==> config.mk <==
export PLATFORM = ihp-sg13g2
export DESIGN_NAME = bcd_latch_bank_flat
export DESIGN_NICKNAME = d
export VERILOG_FILES = /design/src/rtl/bcd_latch_bank_if.sv /design/src/rtl/bcd_latch_bank.sv /design/src/flat_wrapper.sv
export SDC_FILE = /design/constraint.sdc
export NUM_CORES = 1
export LEC_CHECK = 0
export BUFFER_PORTS_ARGS = -buffer_cell sg13g2_buf_1
export CORE_MARGIN = 22
export CORE_UTILIZATION = 54
export CTS_CLUSTER_SIZE = 5
export DETAILED_ROUTE_END_ITERATION = 6
export HOLD_SLACK_MARGIN = 0.08
export PLACE_DENSITY = 0.88
export SETUP_SLACK_MARGIN = 0.1
export SYNTH_ARGS = -nofsm -noshare
export SYNTH_HDL_FRONTEND = slang
export SYNTH_SLANG_ARGS = --single-unit
==> constraint.sdc <==
create_clock -name clk -period 1.2 [get_ports clk]
set_input_delay 0.24 -clock clk [delete_from_list [all_inputs] [get_ports clk]]
set_output_delay 0.24 -clock clk [all_outputs]
set_load 0.03 [all_outputs]
==> src/rtl/bcd_latch_bank_if.sv <==
// Bus between the counter chain / gate controller and the display latch bank.
// master drives the count and control inputs, slave is the latch bank.
interface bcd_latch_bank_if #(
  parameter int DIGITS = 4
);
  logic [4*DIGITS-1:0] deci;
  logic                ovf_in;
  logic                lock;
  logic                hold;
  logic                clr;
  logic [4*DIGITS-1:0] latchout;
  logic [DIGITS-1:0]   blank;
  logic                ovf_out;
  logic                err;
  logic                upd;
  logic                miss;

  modport master (
    output deci, ovf_in, lock, hold, clr,
    input  latchout, blank, ovf_out, err, upd, miss
  );

  modport slave (
    input  deci, ovf_in, lock, hold, clr,
    output latchout, blank, ovf_out, err, upd, miss
  );
endinterface

==> src/rtl/bcd_latch_bank.sv <==
// Display latch for the frequency meter: captures the BCD count on each lock rise,
// with hold/freeze, overflow and non-BCD flagging, clear and leading-zero blanking.
module bcd_latch_bank #(
  parameter int DIGITS   = 4,
  parameter bit BLANK_LZ = 1'b1
) (
  input  logic             clk,
  input  logic             rst_n,
  bcd_latch_bank_if.slave  bus
);
  localparam int W = 4 * DIGITS;
  localparam logic [DIGITS-1:0] BLANK_RST =
    BLANK_LZ ? {{(DIGITS-1){1'b1}}, 1'b0} : {DIGITS{1'b0}};

  function automatic logic [W-1:0] sanitize(input logic [W-1:0] d);
    logic [W-1:0] r;
    r = d;
    for (int i = 0; i < DIGITS; i++) begin
      if (d[4*i +: 4] > 4'd9) r[4*i +: 4] = 4'hF;
      else                    r[4*i +: 4] = d[4*i +: 4];
    end
    return r;
  endfunction

  function automatic logic non_bcd(input logic [W-1:0] d);
    logic e;
    e = 1'b0;
    for (int i = 0; i < DIGITS; i++) begin
      e = e | (d[4*i +: 4] > 4'd9);
    end
    return e;
  endfunction

  function automatic logic [DIGITS-1:0] blank_mask(input logic [W-1:0] d);
    logic [DIGITS-1:0] m;
    logic              zr;
    m  = {DIGITS{1'b0}};
    zr = 1'b1;
    for (int i = DIGITS - 1; i >= 1; i--) begin
      zr   = zr & (d[4*i +: 4] == 4'h0);
      m[i] = zr & BLANK_LZ;
    end
    return m;
  endfunction

  logic          s1_q, s2_q, s3_q, h_q;
  logic [1:0]    init_q;
  logic          arm_q, arm_d;
  logic [W-1:0]  sh_data_q, sh_data_d;
  logic          sh_ovf_q, sh_ovf_d, sh_err_q, sh_err_d;
  logic [W-1:0]  disp_q, disp_d;
  logic [DIGITS-1:0] blank_q, blank_d;
  logic          ovf_q, ovf_d, err_q, err_d, upd_q, upd_d, miss_q, miss_d;
  logic [W-1:0]  cap_data_s;
  logic          cap_err_s, cap_s, hold_fall_s;

  // lock synchroniser, edge register and hold history
  always_ff @(posedge clk or negedge rst_n) begin
    if (!rst_n) begin
      s1_q   <= 1'b0;
      s2_q   <= 1'b0;
      s3_q   <= 1'b0;
      h_q    <= 1'b0;
      init_q <= 2'd0;
    end else begin
      s1_q   <= bus.lock;
      s2_q   <= s1_q;
      s3_q   <= s2_q;
      h_q    <= bus.hold;
      init_q <= (init_q == 2'd2) ? init_q : init_q + 2'd1;
    end
  end

  // arm_q only rises once the synchronised lock has been seen low after reset,
  // so a lock level still high across reset release never counts as a rise.
  always_comb begin
    cap_data_s  = sanitize(bus.deci);
    cap_err_s   = non_bcd(bus.deci);
    cap_s       = s2_q & ~s3_q & arm_q;
    hold_fall_s = h_q & ~bus.hold;
    arm_d       = arm_q | ((init_q == 2'd2) & ~s2_q);
    sh_data_d   = sh_data_q;
    sh_ovf_d    = sh_ovf_q;
    sh_err_d    = sh_err_q;
    disp_d      = disp_q;
    blank_d     = blank_q;
    ovf_d       = ovf_q;
    err_d       = err_q;
    miss_d      = miss_q;
    upd_d       = 1'b0;
    if (bus.clr) begin
      sh_data_d = {W{1'b0}};
      sh_ovf_d  = 1'b0;
      sh_err_d  = 1'b0;
      disp_d    = {W{1'b0}};
      blank_d   = BLANK_RST;
      ovf_d     = 1'b0;
      err_d     = 1'b0;
      miss_d    = 1'b0;
    end else if (cap_s) begin
      sh_data_d = cap_data_s;
      sh_ovf_d  = bus.ovf_in;
      sh_err_d  = cap_err_s;
      if (!bus.hold) begin
        disp_d  = cap_data_s;
        blank_d = blank_mask(cap_data_s);
        ovf_d   = bus.ovf_in;
        err_d   = cap_err_s;
        miss_d  = 1'b0;
        upd_d   = 1'b1;
      end else begin
        miss_d  = 1'b1;
      end
    end else if (hold_fall_s && miss_q) begin
      disp_d  = sh_data_q;
      blank_d = blank_mask(sh_data_q);
      ovf_d   = sh_ovf_q;
      err_d   = sh_err_q;
      miss_d  = 1'b0;
      upd_d   = 1'b1;
    end else begin
      upd_d   = 1'b0;
    end
  end

  // shadow and display registers
  always_ff @(posedge clk or negedge rst_n) begin
    if (!rst_n) begin
      arm_q     <= 1'b0;
      sh_data_q <= {W{1'b0}};
      sh_ovf_q  <= 1'b0;
      sh_err_q  <= 1'b0;
      disp_q    <= {W{1'b0}};
      blank_q   <= BLANK_RST;
      ovf_q     <= 1'b0;
      err_q     <= 1'b0;
      upd_q     <= 1'b0;
      miss_q    <= 1'b0;
    end else begin
      arm_q     <= arm_d;
      sh_data_q <= sh_data_d;
      sh_ovf_q  <= sh_ovf_d;
      sh_err_q  <= sh_err_d;
      disp_q    <= disp_d;
      blank_q   <= blank_d;
      ovf_q     <= ovf_d;
      err_q     <= err_d;
      upd_q     <= upd_d;
      miss_q    <= miss_d;
    end
  end

  assign bus.latchout = disp_q;
  assign bus.blank    = blank_q;
  assign bus.ovf_out  = ovf_q;
  assign bus.err      = err_q;
  assign bus.upd      = upd_q;
  assign bus.miss     = miss_q;
endmodule

==> src/flat_wrapper.sv <==
// flat-port wrapper written by rule: the top's interface ports become plain ports
module bcd_latch_bank_flat 
#(
  parameter int DIGITS   = 4,
  parameter bit BLANK_LZ = 1'b1
)
  (clk, rst_n, bus_deci, bus_ovf_in, bus_lock, bus_hold, bus_clr, bus_latchout, bus_blank, bus_ovf_out, bus_err, bus_upd, bus_miss);
  bcd_latch_bank_if #(.DIGITS(DIGITS)) bus_i ();
  input  logic clk;
  input  logic rst_n;
  input wire logic [$bits(bus_i.deci)-1:0] bus_deci;
  input wire logic [$bits(bus_i.ovf_in)-1:0] bus_ovf_in;
  input wire logic [$bits(bus_i.lock)-1:0] bus_lock;
  input wire logic [$bits(bus_i.hold)-1:0] bus_hold;
  input wire logic [$bits(bus_i.clr)-1:0] bus_clr;
  output wire logic [$bits(bus_i.latchout)-1:0] bus_latchout;
  output wire logic [$bits(bus_i.blank)-1:0] bus_blank;
  output wire logic [$bits(bus_i.ovf_out)-1:0] bus_ovf_out;
  output wire logic [$bits(bus_i.err)-1:0] bus_err;
  output wire logic [$bits(bus_i.upd)-1:0] bus_upd;
  output wire logic [$bits(bus_i.miss)-1:0] bus_miss;
  assign bus_i.deci = bus_deci;
  assign bus_i.ovf_in = bus_ovf_in;
  assign bus_i.lock = bus_lock;
  assign bus_i.hold = bus_hold;
  assign bus_i.clr = bus_clr;
  assign bus_latchout = bus_i.latchout;
  assign bus_blank = bus_i.blank;
  assign bus_ovf_out = bus_i.ovf_out;
  assign bus_err = bus_i.err;
  assign bus_upd = bus_i.upd;
  assign bus_miss = bus_i.miss;
  bcd_latch_bank #(.DIGITS(DIGITS), .BLANK_LZ(BLANK_LZ)) u_core (.clk(clk), .rst_n(rst_n), .bus(bus_i));
endmodule
==> ihp-sg13g2_excerpts/config.mk <==
# Excerpt of ihp-sg13g2/config.mk
# The design's config.mk overrides what is set with ?=.
export DONT_USE_CELLS += \
sg13g2_lgcp_1 \
sg13g2_sighold \
sg13g2_slgcp_1 \
sg13g2_dfrbp_2
export MIN_ROUTING_LAYER    ?= Metal2
export MAX_ROUTING_LAYER    ?= Metal5
==> ihp-sg13g2_excerpts/tech.lef <==
# Excerpt of ihp-sg13g2/lef/sg13g2_tech.lef
LAYER Metal2
  TYPE ROUTING ;
  DIRECTION VERTICAL ;
  PITCH 0.48 ;
  WIDTH 0.20 ;
END Metal2
LAYER Metal3
  TYPE ROUTING ;
  DIRECTION HORIZONTAL ;
  PITCH 0.42 ;
  WIDTH 0.20 ;
END Metal3
LAYER Metal4
  TYPE ROUTING ;
  DIRECTION VERTICAL ;
  PITCH 0.48 ;
  WIDTH 0.20 ;
END Metal4
LAYER Metal5
  TYPE ROUTING ;
  DIRECTION HORIZONTAL ;
  PITCH 0.42 ;
  WIDTH 0.20 ;
END Metal5
# Excerpt of ihp-sg13g2/lef/sg13g2_stdcell.lef
SITE CoreSite
  CLASS CORE ;
  SIZE 0.48 BY 3.78 ;
END CoreSite
==> ihp-sg13g2_excerpts/setRC.tcl <==
# Excerpt of ihp-sg13g2/setRC.tcl
# Resistance in kohm and capacitance in pF, per um of wire. Final timing uses extracted values instead.
set_layer_rc -layer Metal2 -resistance 2.53519E-03 -capacitance 1.69121E-04
set_layer_rc -layer Metal3 -resistance 1.54329E-03 -capacitance 1.82832E-04
set_layer_rc -layer Metal4 -resistance 6.31424E-04 -capacitance 1.66454E-04
set_layer_rc -layer Metal5 -resistance 6.84051E-04 -capacitance 8.57431E-05
set_wire_rc -signal -resistance 2.07259E-03 -capacitance 1.73072E-04
set_wire_rc -clock -resistance 2.48603E-03 -capacitance 1.44812E-04
==> ihp-sg13g2_excerpts/cells.lib <==
/* Excerpt of the cell library that the flow read, with its values unchanged. It holds, for a
   selection of cell families, the type with the most instances after synthesis of the first run. It
   also covers part of the worst setup path after layout of the first run. Delay tables are given
   for some arcs of that path, cut to the rows and columns near its slews and loads. Other cells,
   attributes and tables are omitted. */
/* ihp-sg13g2/lib/sg13g2_stdcell_typ_1p20V_25C.lib */
library (sg13g2_stdcell_typ_1p20V_25C) {
  delay_model : table_lookup;
  capacitive_load_unit (1,pf);
  leakage_power_unit : "1pW";
  time_unit : "1ns";
  voltage_unit : "1V";
  nom_temperature : 25;
  nom_voltage : 1.2;
  operating_conditions (sg13g2_stdcell_typ_1p20V_25C) {
    process : 1;
    temperature : 25;
    voltage : 1.2;
  }
  lu_table_template (TIMING_DELAY_7x7ds1) {
    variable_1 : input_net_transition;
    variable_2 : total_output_net_capacitance;
  }
  cell (sg13g2_a21oi_1) {
    area : 9.072;
    cell_leakage_power : 114.477;
    pin (Y) {
      direction : "output";
      function : "!((A1*A2)+B1)";
      timing () {
        related_pin : "A2";
        timing_sense : negative_unate;
        timing_type : combinational;
        cell_fall (TIMING_DELAY_7x7ds1) {
          index_1 ("0.0186, 0.0966");
          index_2 ("0.001, 0.0234");
          values ( \
            "0.0437264, 0.138243", \
            "0.0725252, 0.175583" \
          );
        }
      }
    }
    pin (A1) {
      direction : "input";
      capacitance : 0.00301392;
      rise_capacitance : 0.00298592;
      fall_capacitance : 0.00304192;
    }
    pin (A2) {
      direction : "input";
      capacitance : 0.00304949;
      rise_capacitance : 0.00309582;
      fall_capacitance : 0.00300316;
    }
    pin (B1) {
      direction : "input";
      capacitance : 0.00287829;
      rise_capacitance : 0.0029488;
      fall_capacitance : 0.00280779;
    }
  }
  cell (sg13g2_buf_1) {
    area : 7.2576;
    pin (X) {
      direction : "output";
      function : "A";
      timing () {
        related_pin : "A";
        timing_sense : positive_unate;
        timing_type : combinational;
        cell_rise (TIMING_DELAY_7x7ds1) {
          index_1 ("0.0186, 0.0966, 0.174");
          index_2 ("0.001, 0.0234, 0.039");
          values ( \
            "0.0497009, 0.115315, 0.158891", \
            "0.0829743, 0.149228, 0.192875", \
            "0.103788, 0.170779, 0.214343" \
          );
        }
      }
    }
    pin (A) {
      direction : "input";
      capacitance : 0.00226339;
      rise_capacitance : 0.00229273;
      fall_capacitance : 0.00223405;
    }
  }
  cell (sg13g2_buf_2) {
    area : 9.072;
    pin (X) {
      direction : "output";
      function : "A";
      timing () {
        related_pin : "A";
        timing_sense : positive_unate;
        timing_type : combinational;
        cell_rise (TIMING_DELAY_7x7ds1) {
          index_1 ("0.0186, 0.0966, 0.174");
          index_2 ("0.001, 0.0468, 0.078");
          values ( \
            "0.0560683, 0.126202, 0.169967", \
            "0.0935084, 0.164723, 0.20844", \
            "0.117733, 0.190429, 0.234213" \
          );
        }
      }
    }
    pin (A) {
      direction : "input";
      capacitance : 0.00261926;
      rise_capacitance : 0.002663;
      fall_capacitance : 0.00257552;
    }
  }
  cell (sg13g2_dfrbpq_1) {
    area : 48.9888;
    cell_leakage_power : 510.516;
    pin (Q) {
      direction : "output";
      function : "IQ";
    }
    pin (CLK) {
      direction : "input";
      capacitance : 0.00276968;
      rise_capacitance : 0.00296935;
      fall_capacitance : 0.00253673;
    }
    pin (D) {
      direction : "input";
      capacitance : 0.00141962;
      rise_capacitance : 0.00140953;
      fall_capacitance : 0.00142972;
    }
    pin (RESET_B) {
      direction : "input";
      capacitance : 0.00508666;
      rise_capacitance : 0.00509659;
      fall_capacitance : 0.00507838;
    }
    ff (IQ,IQN) {
      clear : "RESET_B'";
      clocked_on : "CLK";
      next_state : "D";
    }
  }
  cell (sg13g2_dfrbpq_2) {
    area : 50.8032;
    pin (Q) {
      direction : "output";
      function : "IQ";
      timing () {
        related_pin : "CLK";
        timing_sense : non_unate;
        timing_type : rising_edge;
        cell_rise (TIMING_DELAY_7x7ds1) {
          index_1 ("0.0186, 0.0966");
          index_2 ("0.001, 0.0468, 0.078");
          values ( \
            "0.167479, 0.239245, 0.282804", \
            "0.205028, 0.276785, 0.320311" \
          );
        }
      }
    }
    pin (CLK) {
      direction : "input";
      capacitance : 0.00277906;
      rise_capacitance : 0.00297907;
      fall_capacitance : 0.00254571;
    }
    pin (D) {
      direction : "input";
      capacitance : 0.00142328;
      rise_capacitance : 0.00141333;
      fall_capacitance : 0.00143324;
    }
    pin (RESET_B) {
      direction : "input";
      capacitance : 0.00513072;
      rise_capacitance : 0.00514108;
      fall_capacitance : 0.00512209;
    }
    ff (IQ,IQN) {
      clear : "RESET_B'";
      clocked_on : "CLK";
      next_state : "D";
    }
  }
  cell (sg13g2_inv_1) {
    area : 5.4432;
    cell_leakage_power : 63.0032;
    pin (Y) {
      direction : "output";
      function : "!(A)";
    }
    pin (A) {
      direction : "input";
      capacitance : 0.00286745;
      rise_capacitance : 0.0029192;
      fall_capacitance : 0.00281571;
    }
  }
  cell (sg13g2_nand2_1) {
    area : 7.2576;
    cell_leakage_power : 81.2456;
    pin (Y) {
      direction : "output";
      function : "!(A*B)";
    }
    pin (A) {
      direction : "input";
      capacitance : 0.00288593;
      rise_capacitance : 0.00292764;
      fall_capacitance : 0.00284422;
    }
    pin (B) {
      direction : "input";
      capacitance : 0.00297812;
      rise_capacitance : 0.00309603;
      fall_capacitance : 0.0028602;
    }
  }
  cell (sg13g2_nand3_1) {
    area : 9.072;
    pin (Y) {
      direction : "output";
      function : "!(A*B*C)";
      timing () {
        related_pin : "A";
        timing_sense : negative_unate;
        timing_type : combinational;
        cell_fall (TIMING_DELAY_7x7ds1) {
          index_1 ("0.0186, 0.0966, 0.174");
          index_2 ("0.001, 0.0234");
          values ( \
            "0.0439296, 0.180243", \
            "0.0694206, 0.217081", \
            "0.0856332, 0.252329" \
          );
        }
      }
    }
    pin (A) {
      direction : "input";
      capacitance : 0.00287977;
      rise_capacitance : 0.00291574;
      fall_capacitance : 0.0028438;
    }
    pin (B) {
      direction : "input";
      capacitance : 0.00300949;
      rise_capacitance : 0.00311491;
      fall_capacitance : 0.00290407;
    }
    pin (C) {
      direction : "input";
      capacitance : 0.00297917;
      rise_capacitance : 0.00310025;
      fall_capacitance : 0.00285809;
    }
  }
  cell (sg13g2_nand3b_1) {
    area : 12.7008;
    pin (Y) {
      direction : "output";
      function : "!(!A_N*B*C)";
      timing () {
        related_pin : "A_N";
        timing_sense : positive_unate;
        timing_type : combinational;
        cell_rise (TIMING_DELAY_7x7ds1) {
          index_1 ("0.0186, 0.0966, 0.174");
          index_2 ("0.001, 0.0234, 0.039");
          values ( \
            "0.0549079, 0.1195, 0.162832", \
            "0.088347, 0.153572, 0.19705", \
            "0.109583, 0.17525, 0.218786" \
          );
        }
      }
    }
    pin (A_N) {
      direction : "input";
      capacitance : 0.00222256;
      rise_capacitance : 0.00225252;
      fall_capacitance : 0.00219259;
    }
    pin (B) {
      direction : "input";
      capacitance : 0.00297309;
      rise_capacitance : 0.00307879;
      fall_capacitance : 0.00286738;
    }
    pin (C) {
      direction : "input";
      capacitance : 0.00298984;
      rise_capacitance : 0.00311115;
      fall_capacitance : 0.00286853;
    }
  }
  cell (sg13g2_o21ai_1) {
    area : 9.072;
    cell_leakage_power : 126.64;
    pin (Y) {
      direction : "output";
      function : "!((A1+A2)*B1)";
    }
    pin (A1) {
      direction : "input";
      capacitance : 0.00337155;
      rise_capacitance : 0.00346418;
      fall_capacitance : 0.00327892;
    }
    pin (A2) {
      direction : "input";
      capacitance : 0.0033406;
      rise_capacitance : 0.00352754;
      fall_capacitance : 0.00315366;
    }
    pin (B1) {
      direction : "input";
      capacitance : 0.00320963;
      rise_capacitance : 0.00329962;
      fall_capacitance : 0.00311964;
    }
  }
}
Word-level counts from Yosys, hierarchy flattened

Index checks and enable logic that the tools add are counted.

Magnitude comparators: 4
Add/subtract/negate cells: 1
Equality and inequality tests: 2
Mux-type cells: 34
Reduce and logical (&&, ||, !) cells: 10
Bitwise gates (word level): 15

Operators by type and width:

| cell                  | number |
|---|---|
| $mux W16              | 6 |
| $mux W4               | 8 |
| $logic_not A4 Y1      | 6 |
| $mux W1               | 20 |
| $gt A4 B4 Y1 const B  | 4 |
| $and A1 B1 Y1         | 8 |
| $or A1 B1 Y1          | 4 |
| $ne A3 B3 Y1 const B  | 1 |
| $not A1 Y1            | 3 |
| $reduce_bool A3 Y1    | 1 |
| $add A2 B1 Y2 const B | 1 |
| $eq A2 B2 Y1 const B  | 1 |
| $reduce_and A2 Y1     | 1 |
| $reduce_bool A2 Y1    | 1 |
| $logic_and A1 B1 Y1   | 1 |

Register bits after elaboration: 49
Input bits: 22

Logic depth before layout (Yosys ltp)

Gate-level depths: netlist of the first run.

Depth after elaboration: 8
Mapped depth: 7
Depth with buffers taken out: 4

Worst setup path after synthesis of the first run

Ideal clock, no wire load.

Path type: flip-flop to flip-flop
Start point: reg u_core.miss_q, in the netlist u_core.bus.miss
End point: reg u_core.disp_q[14], in the netlist u_core.bus.latchout[14]
Period minus slack after synthesis: 0.994 ns
Arrival time: 0.871 ns
Path buffers: 2
Required time: 1.078 ns
Slack: 0.206 ns
Cell stages (with the launch flop): 6
Library setup time: 0.122 ns
Cell sequence: dfrbpq_1 > and2_1 > a221oi_1 > buf_2 > buf_8 > mux2_1

Cells in the longest elaborated chain, start to end: 3

RTL lines:

| item                         | line                  | source |
|---|---|---|
| start, declared              | bcd_latch_bank.sv:53  | `logic ovf_q, ovf_d, err_q, err_d, upd_q, upd_d, miss_q, miss_d;` |
| start signal, assigned       | bcd_latch_bank.sv:149 | `miss_q <= miss_d;` |
| $logic_and A1 B1 Y1          | bcd_latch_bank.sv:114 | `end else if (hold_fall_s && miss_q) begin` |
| $reduce_bool A3 Y1 (no line) | --                    |  |
| $reduce_and A2 Y1 (no line)  | --                    |  |
| end signal, assigned         | bcd_latch_bank.sv:133 | `disp_q <= {W{1'b0}};` |
| end signal, assigned         | bcd_latch_bank.sv:144 | `disp_q <= disp_d;` |
| end, declared                | bcd_latch_bank.sv:51  | `logic [W-1:0] disp_q, disp_d;` |

No other way between the ends.
A chain may end at the register's enable or synchronous reset.

Worst setup path in the final report of the first run

Start point: reg u_core.s3_q
End point: reg u_core.blank_q[1], in the netlist u_core.bus.blank[1]

Cells in the longest elaborated chain, start to end: 5

RTL lines:

| item                                                          | line                  | source |
|---|---|---|
| start, declared                                               | bcd_latch_bank.sv:46  | `logic s1_q, s2_q, s3_q, h_q;` |
| start signal, assigned                                        | bcd_latch_bank.sv:68  | `s3_q <= s2_q;` |
| $not A1 Y1 *                                                  | bcd_latch_bank.sv:79  | `cap_s = s2_q & ~s3_q & arm_q;` |
| $and A1 B1 Y1 * (2 in a row)                                  | bcd_latch_bank.sv:79  |  |
| $ne A3 B3 Y1 (no line) (tied with other cells)                | --                    |  |
| $reduce_and A2 Y1 (no line) / $mux W4 (equally long branches) | --                    |  |
| end signal, assigned                                          | bcd_latch_bank.sv:145 | `blank_q <= blank_d;` |
| end, declared                                                 | bcd_latch_bank.sv:52  | `logic [DIGITS-1:0] blank_q, blank_d;` |

Mark *: on every way between the ends. The rest lies on a longest branch, timed or not.

Use of the excerpt's cells after synthesis of the first run

Instances and area:

| library cell                  | number | area (um^2) |
|---|---|---|
| dfrbpq_1                      | 48     | 2351.5 |
| inv_1                         | 24     | 130.6 |
| a21oi_1                       | 22     | 199.6 |
| nand2_1                       | 20     | 145.2 |
| o21ai_1                       | 18     | 163.3 |
| nand3_1                       | 8      | 72.6 |
| buf_2                         | 4      | 36.3 |
| buf_1                         | 4      | 29.0 |
| nand3b_1                      | 1      | 12.7 |
| types not in the excerpt (17) | 56     | 720.2 |
| all cells                     | 205    | 3861.0 |

Slew, load and delay along the final worst setup path of the first run

Extracted parasitics: loads include the wires, and delays are computed at the effective capacitance, not at the whole load.

Path type: flip-flop to flip-flop
Launch clock arrival: 0.2249 ns

Arc by arc:

| library cell | pins     | transitions  | wire delay to the input (ns) | input slew (ns) | output load (pF) | arc delay (ns) |
|---|---|---|---|---|---|---|
| dfrbpq_2     | CLK to Q | rise to rise | 0.0000                       | 0.0415          | 0.0129           | 0.1971 |
| nand3b_1     | A_N to Y | rise to rise | 0.0001                       | 0.0398          | 0.0077           | 0.0834 |
| buf_2        | A to X   | rise to rise | 0.0001                       | 0.0546          | 0.0175           | 0.0987 |
| buf_4        | A to X   | rise to rise | 0.0002                       | 0.0467          | 0.0309           | 0.1102 |
| buf_1        | A to X   | rise to rise | 0.0002                       | 0.0467          | 0.0100           | 0.0882 |
| nand3_1      | A to Y   | rise to fall | 0.0001                       | 0.0498          | 0.0131           | 0.1301 |
| a22oi_1      | A2 to Y  | fall to rise | 0.0003                       | 0.1455          | 0.0068           | 0.1394 |
| a21oi_1      | A2 to Y  | rise to fall | 0.0001                       | 0.0963          | 0.0033           | 0.0831 |

Arrival time: 1.1561 ns
Required time: 1.3026 ns
Slack: 0.1464 ns

==> results summary, run 1 <==
The total half-perimeter wirelength after legalization and detailed placement came out at 5442 µm. The sum of buffers and inverters on the critical path is 3. The number of nets in the synthesized netlist is 227. Detailed routing placed a total of 262 µm of wire on Metal4.

The count of pins over their slew limit came out at 0. Setup repair after global routing left no endpoint under its margin. The worst setup path is captured at a register.

The area added between synthesis and finish is 17.11%. The die span in y came out at 128.6 µm. The number of top-level design ports came out at 46. The post-synthesis compound-gate area fraction came out at 12.22%.

In this run the worst hold path is classified as in -> reg. Traced cell by cell, the critical path runs through nand3b_1, buf_2, buf_4, buf_1, nand3_1, a22oi_1, a21oi_1. The mux share of post-synthesis cell area is 5.169%. For this block, the initial DRC count from the detailed router was 84. The number of warnings issued by yosys came out at 1. The global-route congestion overflow total is 0.

CTS saw 48 sinks. The insertion delay of the later-clocked pin in the worst-skew pair is 0.23 ns. Summing all flip-flop and latch instances after layout gives 2359 µm². The largest net degree at the start of global routing is 9. The count of antenna-violating nets left after detailed routing is 0. The die covers 16,530 µm². On the worst path, the slowest cell contributes a delay of 0.20 ns. The max-fanout violation count is 0.

The fraction of synthesized cell area in xor and xnor cells came out at 0.3759%. The total area of multi-input combinational cells is 1227 µm². The transition time at the pin with the least slew margin is 0.2130 ns. Dividing the detail-routed via count by the number of cells gives 5.868. The CTS tree is done. By area, the combinational part of the netlist is dominated by simple AND/OR/NAND/NOR gates. The clock transition time at the flip-flop clock pins of the worst setup and hold paths is 0.05 ns. The region available for standard cell placement spans 7025 µm².

The final number of setup-violating endpoints is 0. After routing, the total negative slack on setup checks comes to 0 ns. Headroom to the max-slew limit came out at 91.51%.

The wire length reported by the detailed router is 6893 µm. The simple logic cell fraction of the synthesized area came out at 13.86%. The final period utilization is 87.80%. The arrival time at the worst endpoint came out at 1.16 ns.

The synthesized area divided by synthesized cell count is 18.83 µm². The number of instances in the synthesized netlist came out at 205. The H-tree generated during clock tree synthesis spans 3 levels. The maximum root-to-sink buffer count is 2. The number of buffers inserted during clock tree synthesis came out at 9. The Metal2 wire length is 3526 µm. The post-route minimum period came out at 1.054 ns. The largest fanout on the critical path is 8. The setup path with the least slack is of type reg -> reg. The worst setup path is launched from a register.

The first detailed-routing pass ran for 4 iterations. For this design the ratio of total power to cell area is 708.8 nW/µm². The initial core utilization is 54.96%. The post-detailed-route DRC marker count came out at 0. The fmax came out at 0.9492 GHz. The number of violations of the max-capacitance limit came out at 0. The post-layout total power came out at 3.205 mW. Dividing the detail-routed wire length by the instance count gives 24.62 µm. The number of synthesized register bits came out at 48. Global routing consumed, over all layers together, 6.080% of the routing resources. The number of vias after detailed routing came out at 1,643. The sequential cell area fraction in the yosys report is 60.90%.

The static power due to leakage came out at 184.9 nW. Among all stages on the critical path, the largest delay is contributed by dfrbpq_2. The initial antenna violation count was 0. Broken down by cell family, the worst path's largest delay share belongs to buffers and inverters. The post-route clock skew came out at 0.004543 ns. During tapcell insertion the tool placed 0 well taps. Measured along the x axis, the die boundary spans 128.6 µm. The post-synthesis instance area came out at 3861 µm².

The floorplan row count came out at 22. 0 antenna diodes ended up in the layout. The number of distinct library cell variants in the gate-level netlist after synthesis is 26. The ratio of cells with drive above 1 in the final layout came out at 11.07%. After detailed routing, the Metal3 layer carries 3104 µm of wire. The worst endpoint required time came out at 1.30 ns. The flow ran to the end, and the final reports show no timing, DRC or antenna violations. The first global-routing pass estimated 10,710 µm of wire. The routability congestion estimate is 0.4891.

The final number of hold-violating endpoints was 0. The count of filler cells inserted in the layout is 329. IR analysis of the VDD net gives a maximum drop of 4.810 mV. The number of global-route vias before repair came to 1,680.

The count of buffers from port buffering is 44. The net count of the finished layout is 304. The master cell of the clock root buffer is buf_4.
==> sequential cells by signal (all words and copies together) (netlist names), 2 cells and up <==
signal	count
u_core.sh_data_q	16
u_core.init_q	2
u_core.bus.latchout	16
u_core.bus.blank	3
==> logic make-up after synthesis <==
group	Yosys count
xor gates and xnor gates	1
other	1
muxes	11
buffers and inverters	36
AOI/OAI and AO/OA	48
and+or+nand+nor	60
DFF	48
==> final cells by class <==
cell class                      instances  share of cell area (%)
Sequential cell                        48                   52.17
Multi-Input combinational cell        120                   27.13
Timing Repair Buffer                   78                   14.77
Clock buffer                            9                   2.889
Inverter                               24                   2.889
Tie cell                                1                  0.1605
==> per-stage QoR <==
stage / setup WS, ns / std cells / hold WS (ns) / utilization (%) / area (µm²)
CTS: 0.1245 / 276 / 0.1265 / 63.43 / 4456
floorplan: 0.2061 / 205 / 0.1836 / - / 3861
detailed placement: 0.02849 / 264 / 0.1937 / 61.11 / 4293
finish: 0.1465 / 280 / 0.1440 / 64.36 / 4521
global placement: 0.07167 / 264 / 0.1921 / 61.11 / 4293
global route: 0.06858 / 280 / 0.1240 / 64.36 / 4521
==> repair_timing <==
item                                    4_1_cts  5_1_grt
hold buffers                                  1        0
gates resized for setup                       0        9
endpoints found under the hold margin         1        0
cloned                                        0        0
setup buffers                                 2        4
endpoints found under the setup margin        3       23
pin swaps                                     1        6
==> power breakdown <==
part | internal [mW] | switching [mW]
registers | 2.27 | 0.0290
clock network | 0.275 | 0.315
logic | 0.127 | 0.194
==> worst paths after layout <==
kind | start | endpoint | slack (ns) | cells after the start
max | u_core.s3_q | u_core.bus.blank[1] | 0.15 | 7
min reg2reg | u_core.s1_q | u_core.s2_q | 0.20 | 0
min in group asynchronous | rst_n | u_core.init_q[1] | 0.34 | 1
min | bus_hold | u_core.h_q | 0.14 | 1
max reg2reg | u_core.s3_q | u_core.bus.blank[1] | 0.15 | 7
max in group asynchronous | rst_n | u_core.bus.latchout[14] | 0.59 | 2
==> layout by cell type (no fill, tap or decap), types with 4 or more instances in the layout <==
| master | count |
|---|---|
| dfrbpq_1 | 44 |
| nand2_1 | 20 |
| dfrbpq_2 | 4 |
| inv_1 | 24 |
| mux2_1 | 11 |
| a221oi_1 | 5 |
| buf_2 | 8 |
| or2_1 | 4 |
| buf_4 | 13 |
| o21ai_1 | 18 |
| nor4_1 | 7 |
| a21oi_1 | 22 |
| nand3_1 | 8 |
| buf_1 | 62 |
| nand2b_1 | 7 |
==> cells in the mapped netlist (all sizes together) <==
master / n / area, µm²
tielo: 1 / 7.258
a22oi: 2 / 21.70
nand3b: 1 / 12.70
nor4: 7 / 76.20
nand2: 20 / 145.2
a21oi: 23 / 214.1
or2: 4 / 36.29
nand4: 1 / 10.89
nor2b: 4 / 39.92
and3: 3 / 38.10
o21ai: 18 / 163.3
a221oi: 5 / 72.58
nand3: 8 / 72.58
xor2: 1 / 14.52
and2: 1 / 9.072
nor2: 3 / 21.77
buf: 12 / 150.6
inv: 24 / 130.6
mux2: 11 / 199.6
dfrbpq: 48 / 2351
nand2b: 8 / 72.58
==> routing by layer <==
| metal | up-vias | GRT usage, % | share of wire, % |
|---|---|---|---|
| Metal3 | 37 | 9.616 | 45 |
| Metal4 | 0 | 0.2935 | 3.8 |
| Metal1 | 878 | - | - |
| Metal2 | 728 | 15.15 | 51 |
| Metal5 | - | 0 | 0 |
No activity file was read; power rests on OpenSTA's default activity.
==> run 2: changes to the inputs <==
PLACE_DENSITY = 0.81   (was 0.88)
==> run 2 against run 1 <==
Against the previous run:
- clock-buffer cell count unchanged
- clock skew is 0.0011 ns higher
- critical path depth down 1
- power hardly changed
- worst hold slack better by 0.0085 ns
- routed wire length up 2.0%
- global-route usage is 0.14 points higher
- setup slack better by 0.0024 ns
- combinational power hardly changed
- maximum frequency increased by 0.23%
- cell count up 0.71%
- register-to-register slack about the same
- critical endpoint unchanged
==> results summary, run 2 (same netlist as run 1, synthesis figures left out) <==
The cell area after layout came out at 4512 µm². The number of levels in the clock H-tree came out at 3. The placed instances occupy a cell area of 4278 µm².

The class of the tightest hold or removal check is in -> reg. The total half-perimeter wirelength after legalization and detailed placement came out at 5495 µm. The post-route clock skew came out at 0.005673 ns. The final number of setup-violating endpoints is 0. The maximum root-to-sink buffer count came out at 2.

Across every metal layer, demand over resource in global routing totals 6.219%. The core area came out at 7025 µm². The smallest clock period supported by the final layout is computed as 1.051 ns. 0 antenna diodes ended up in the layout. The arrival time at the worst endpoint is 1.16 ns. The per-cell routed wire length came out at 24.94 µm. The peak per-stage delay on the critical path is 0.20 ns. The CTS tree is done. The count of buffers from port buffering is 44. The max-fanout violation count is 0. The number of cells in the finished layout apart from fillers came out at 282. The logic depth of the worst register-to-register path came out at 6. The pre-CTS worst setup slack is 0.004039 ns. The transition time at the pin with the least slew margin is 0.2773 ns. The worst endpoint required time came out at 1.31 ns. The endpoint of the worst-slack reg-to-reg timing path is u_core.bus.blank[1]. The endpoint of the worst setup timing path is u_core.bus.blank[1]. In this run the register-to-register setup slack is 0.15 ns. The root buffer cell chosen for the clock tree is buf_4. For this design the static power due to leakage is 179.0 nW. The total instance count after detailed placement is 264. The number of top-level design ports is 46. The count of antenna-violating nets left after detailed routing came out at 0.

The worst hold margin came out at 0.1525 ns. The global-route congestion overflow total came out at 0. The x dimension of the die came out at 128.6 µm. The iteration count of the initial detailed-routing pass came out at 4.

The worst setup path is of the reg -> reg kind. The insertion delay of the later-clocked pin in the worst-skew pair came out at 0.23 ns. Timing would allow up to 0.9513 GHz.

The initial core utilization is 54.96%. The number of global-route vias before repair is 1,659. Tracing the worst setup path back leads to its startpoint at u_core.s3_q. Across the run, the number of max-cap violations was 0. The critical path goes through nand3b_1, buf_2, buf_1, nand3_1, a22oi_1, a21oi_1. The number of DRC violations after detailed-routing iteration 0 is 109. The net count of the finished layout is 306. The worst-case headroom to the max-slew limit is 88.94%. The source of the worst register-to-register timing path is u_core.s3_q. Power spread over the standard cell area amounts to 710.5 nW/µm². The number of vias after detailed routing came out at 1,669. Cells fill 64.23% of the core in the end. The final number of hold-violating endpoints was 0. The post-detailed-route DRC marker count is 0.

Counting the buffers created by CTS gives 9. The setup slack of the critical path after layout came out at 0.1489 ns. The worst vdd rail ir drop came out at 5.253 mV.

Among all stages on the critical path, the largest delay is contributed by dfrbpq_1. The library cells used most frequently in the layout, excluding fill and tap cells, are buf_1 (63), dfrbpq_1 (45), inv_1 (24), a21oi_1 (22), nand2_1 (20). The routability congestion estimate is 0.5027. The count of pins over their slew limit was 0.

The post-layout total power came out at 3.206 mW. The largest net degree at the start of global routing came out at 9. The wire length reported by the detailed router came out at 7034 µm. The floorplan has 22 rows. The run finished with clean final reports. Compared with the post-synthesis result, the final layout area differs by 16.87%.

The cell count of the worst hold path came out at 1. The sink count of the clock tree came out at 48. The die span in y came out at 128.6 µm. Dividing the detail-routed via count by the number of cells gives 5.918. The summed negative setup slack over all endpoints came out at 0 ns. The leading cell type in the layout, fill and taps excluded is buf_1. The clock transition time at the flip-flop clock pins of the worst setup and hold paths came out at 0.05 ns. The ratio of cells with drive above 1 in the final layout is 10.99%. The overall die area is 16,530 µm². During tapcell insertion the tool placed 0 well taps. The largest fanout on the critical path came out at 7. The final period utilization is 87.60%. STA classifies the critical path endpoint as a register. Setup repair after global routing left no endpoint under its margin. The worst setup path is launched from a register. The wire length of the first global-routing pass is 10,820 µm. The initial antenna violation count is 0.
[run 2: cell count changes in the layout (fill, tap and decap cells not counted), sizes merged]
cell  previous run  this run
buf             86        88
[run 2: what timing repair did]
action,4_1_cts,5_1_grt
endpoints found under the hold margin,0,1
hold buffers,0,1
setup endpoints to repair,2,25
pin swaps,1,4
gates resized for setup,1,8
setup buffers,2,6
[run 2: worst min path at each step]
| stage | slack [ns] | from | end |
|---|---|---|---|
| 6_report | 0.15 | bus_hold | u_core.h_q |
| 5_1_grt | 0.13 | bus_hold | u_core.h_q |
| 4_1_cts | 0.08 | bus_lock | u_core.s1_q |
| 3_5_place_dp | 0.18 | u_core.s1_q | u_core.s2_q |
| 3_3_place_gp | 0.18 | u_core.s1_q | u_core.s2_q |
| 2_1_floorplan | 0.18 | u_core.s1_q | u_core.s2_q |
[run 2: per-layer routing]
metal,global-route usage [%],wire [µm],vias up
Metal3,8.668,2907,43
Metal5,0,0,-
Metal2,17.35,3884,743
Metal1,-,-,883
Metal4,0,242,0
[run 2: cell type report]
| type | count | area, µm² |
|---|---|---|
| Clock buffer | 9 | 130.6 |
| Fill cell | 357 | 2513 |
| Inverter | 24 | 130.6 |
| Multi-Input combinational cell | 120 | 1225 |
| Sequential cell | 48 | 2357 |
| Tie cell | 1 | 7.258 |
| Timing Repair Buffer | 80 | 662.3 |
[run 2: worst max-delay path, delay by kind of cell, from the launching register on]
family / cells / cell delay, ns
AND/OR/NAND/NOR: 2 / 0.23
flip-flops: 1 / 0.20
buffers and inverters: 2 / 0.28
AO/OA/AOI/OAI: 2 / 0.21
[run 2: where the power goes]
group	internal (mW)	switching, mW
Clock	0.275	0.319
Sequential	2.26	0.0282
Combinational	0.123	0.196
Total	2.66	0.543
==> run 3: changes to the inputs <==
ABC_CLOCK_PERIOD_IN_PS = 1200   (was default)
REMOVE_ABC_BUFFERS = 1   (was default)
==> run 3 against run 2 <==
Against the previous run:
- global-route usage decreased by 0.13 points
- non-clock buffer count grew 9
- via count up 3.4%
- maximum frequency down 0.37%
==> results summary, run 3 (same netlist as run 1, synthesis figures left out) <==
The flow ran to the end, and the final reports show no timing, DRC or antenna violations. Along the worst hold path, the cell count comes to 1. The post-route clock skew came out at 0.004348 ns.

The count of pins over their slew limit is 0. The worst setup path is captured at a register. The worst setup path is launched from a register. The Metal2 wire length is 3621 µm. The final number of setup-violating endpoints came out at 0. The CTS tree is done. The startpoint identified for the worst hold timing path is bus_hold.

The most numerous cell type found on the critical path is buf_2. The initial core utilization came out at 54.96%. Clock-pin slew was measured on the worst setup and hold paths at 0.04 ns. The slowest stage of the critical path belongs to the cell dfrbpq_2. The number of violations of the max-capacitance limit is 0.

The count of buffers from port buffering came out at 44. The max-fanout violation count came out at 0. The static power due to leakage came out at 179.6 nW. The worst vdd rail ir drop is 5.609 mV. The library cell used most frequently in the layout, excluding fill and tap cells, is buf_1. The final number of hold-violating endpoints came to 0.

The first global-routing pass estimated 10,800 µm of wire. The core area came out at 7025 µm². The Metal4 layer wire length in the routed design is 175 µm.

The peak per-stage delay on the critical path is 0.20 ns. After detailed routing, no signal wire sits above Metal4. In this run the core area contains 22 standard-cell rows. The die span in y came out at 128.6 µm. Setup repair after global routing could not meet its margin everywhere. The total number of tap cells came out at 0. TritonCTS created 9 clock buffers. The total global routing track utilization came out at 6.086%. The arrival time at the worst endpoint came out at 1.17 ns.

Dividing the detail-routed wire length by the instance count gives 24.42 µm. The wire length reported by the detailed router came out at 7105 µm. At the pin with the least slew margin, the transition time is 0.2722 ns.

The fmax is 0.9479 GHz. The initial antenna violation count came out at 0. The worst endpoint required time is 1.32 ns. The post-route minimum period came out at 1.055 ns. The pre-CTS worst setup slack is 0.02550 ns.

Routability-driven placement finished with a final weighted congestion of 0.5090. The area added between synthesis and finish came out at 18.70%. In this run the worst path has a maximum fanout of 4. Detailed placement ended at an HPWL of 5501 µm. The source of the worst register-to-register timing path is u_core.s2_q.

The count of antenna-violating nets left after detailed routing came out at 0. The worst hold path belongs to the class in -> reg. The final layout contains 315 nets. The ratio of cells with drive above 1 in the final layout is 11.34%. The power density over cell area is 701.7 nW/µm². The global-route congestion overflow total came out at 0.

The iteration count of the initial detailed-routing pass is 4. The count of filler cells inserted in the layout is 337. The worst-case headroom to the max-slew limit came out at 89.14%. The number of global-route vias before repair came out at 1,717. The post-detailed-route DRC marker count is 0. Traced cell by cell, the critical path runs through nor2b_2, a221oi_1, buf_2, buf_2, buf_1, mux2_1.

The worst register-to-register path has a depth of 6. The number of vias after detailed routing came out at 1,725. The insertion delay of the later-clocked pin in the worst-skew pair came out at 0.23 ns. In this run the deepest clock path goes through 2 buffers. For this run, the share of the core covered by cells in the final layout is 65.24%. The sink count of the clock tree came out at 48. The startpoint of the most critical setup path is u_core.s2_q. The number of DRC violations after detailed-routing iteration 0 came out at 67. The final period utilization came out at 87.92%.

The worst path meets setup with 0.1450 ns of slack. The number of top-level design ports came out at 46. In the layout the commonest cells are buf_1 (71), dfrbpq_1 (44), inv_1 (24), a21oi_1 (22), nand2_1 (20). The overall die area is 16,530 µm². In the routed layout, each cell is associated on average with a via count of 5.928. The number of diodes added for antenna fixing is 0.

The largest net degree at the start of global routing came out at 9. The detailed-routed wire length on Metal3 is 3308 µm. The number of levels in the clock H-tree came out at 3. The x dimension of the die is 128.6 µm. The tree is rooted in a buf_4. The start-to-end type of the worst setup path is reg -> reg.
-- run 3: changes by cell type in the layout (fill, tap and decap cells not counted) --
cell / delta
buf_4: +3
buf_8: -1
dfrbpq_1: -1
buf_2: -1
buf_1: +8
dfrbpq_2: +1
-- run 3: report_power, final --
group / internal, mW / switching, mW
logic: 0.129 / 0.199
clock network: 0.275 / 0.319
registers: 2.26 / 0.0283
total: 2.67 / 0.546
-- run 3: metal layers --
layer,global-route usage (%),vias up
Metal3,9.947,40
Metal1,-,905
Metal2,14.97,780
Metal5,0,-
Metal4,0.05870,0
-- run 3: final cells by class --
cell class,count,area [µm²],area share (%)
tie,1,7.258,0.1584
clock buffer,9,130.6,2.850
multi-input combinational,120,1225,26.72
timing repair buffer,89,731.2,15.95
sequential,48,2359,51.46
inverter,24,130.6,2.850
-- run 3: worst max-delay path, delay by kind of cell (launching register included) --
kind,cells,cell delay [ns]
buffers and inverters,3,0.32
flip-flops,1,0.20
AO/OA/AOI/OAI,1,0.17
multiplexers,1,0.15
AND/OR/NAND/NOR,1,0.10
-- run 3: what timing repair did --
action | in CTS | in global routing
setup buffers | 0 | 15
setup endpoints to repair | 0 | 20
hold buffers | 1 | 0
endpoints found under the hold margin | 1 | 0
resized for setup | 0 | 12
-- run 3: path summary, 6_finish.rpt --
path                       slack [ns]                     end
hold / removal                   0.14              u_core.h_q
setup / recovery                 0.14  u_core.bus.latchout[1]
max in group asynchronous        0.56  u_core.bus.latchout[9]
setup reg to reg                 0.14  u_core.bus.latchout[1]
hold reg to reg                  0.20             u_core.s2_q
min in group asynchronous        0.33    u_core.sh_data_q[12]
-- run 3: metrics by stage --
stage | instances | setup TNS [ns] | instance area [µm²] | hold slack [ns] | power [mW]
2_1_floorplan | 193 | -13.85 | 3710 | 0.1836 | 2.484
5_1_grt | 291 | 0 | 4583 | 0.1303 | 3.305
3_5_place_dp | 266 | 0 | 4297 | 0.1879 | 2.629
3_3_place_gp | 266 | 0 | 4297 | 0.1845 | 2.620
6_report | 291 | 0 | 4583 | 0.1432 | 3.216
4_1_cts | 276 | 0 | 4443 | 0.1279 | 3.213
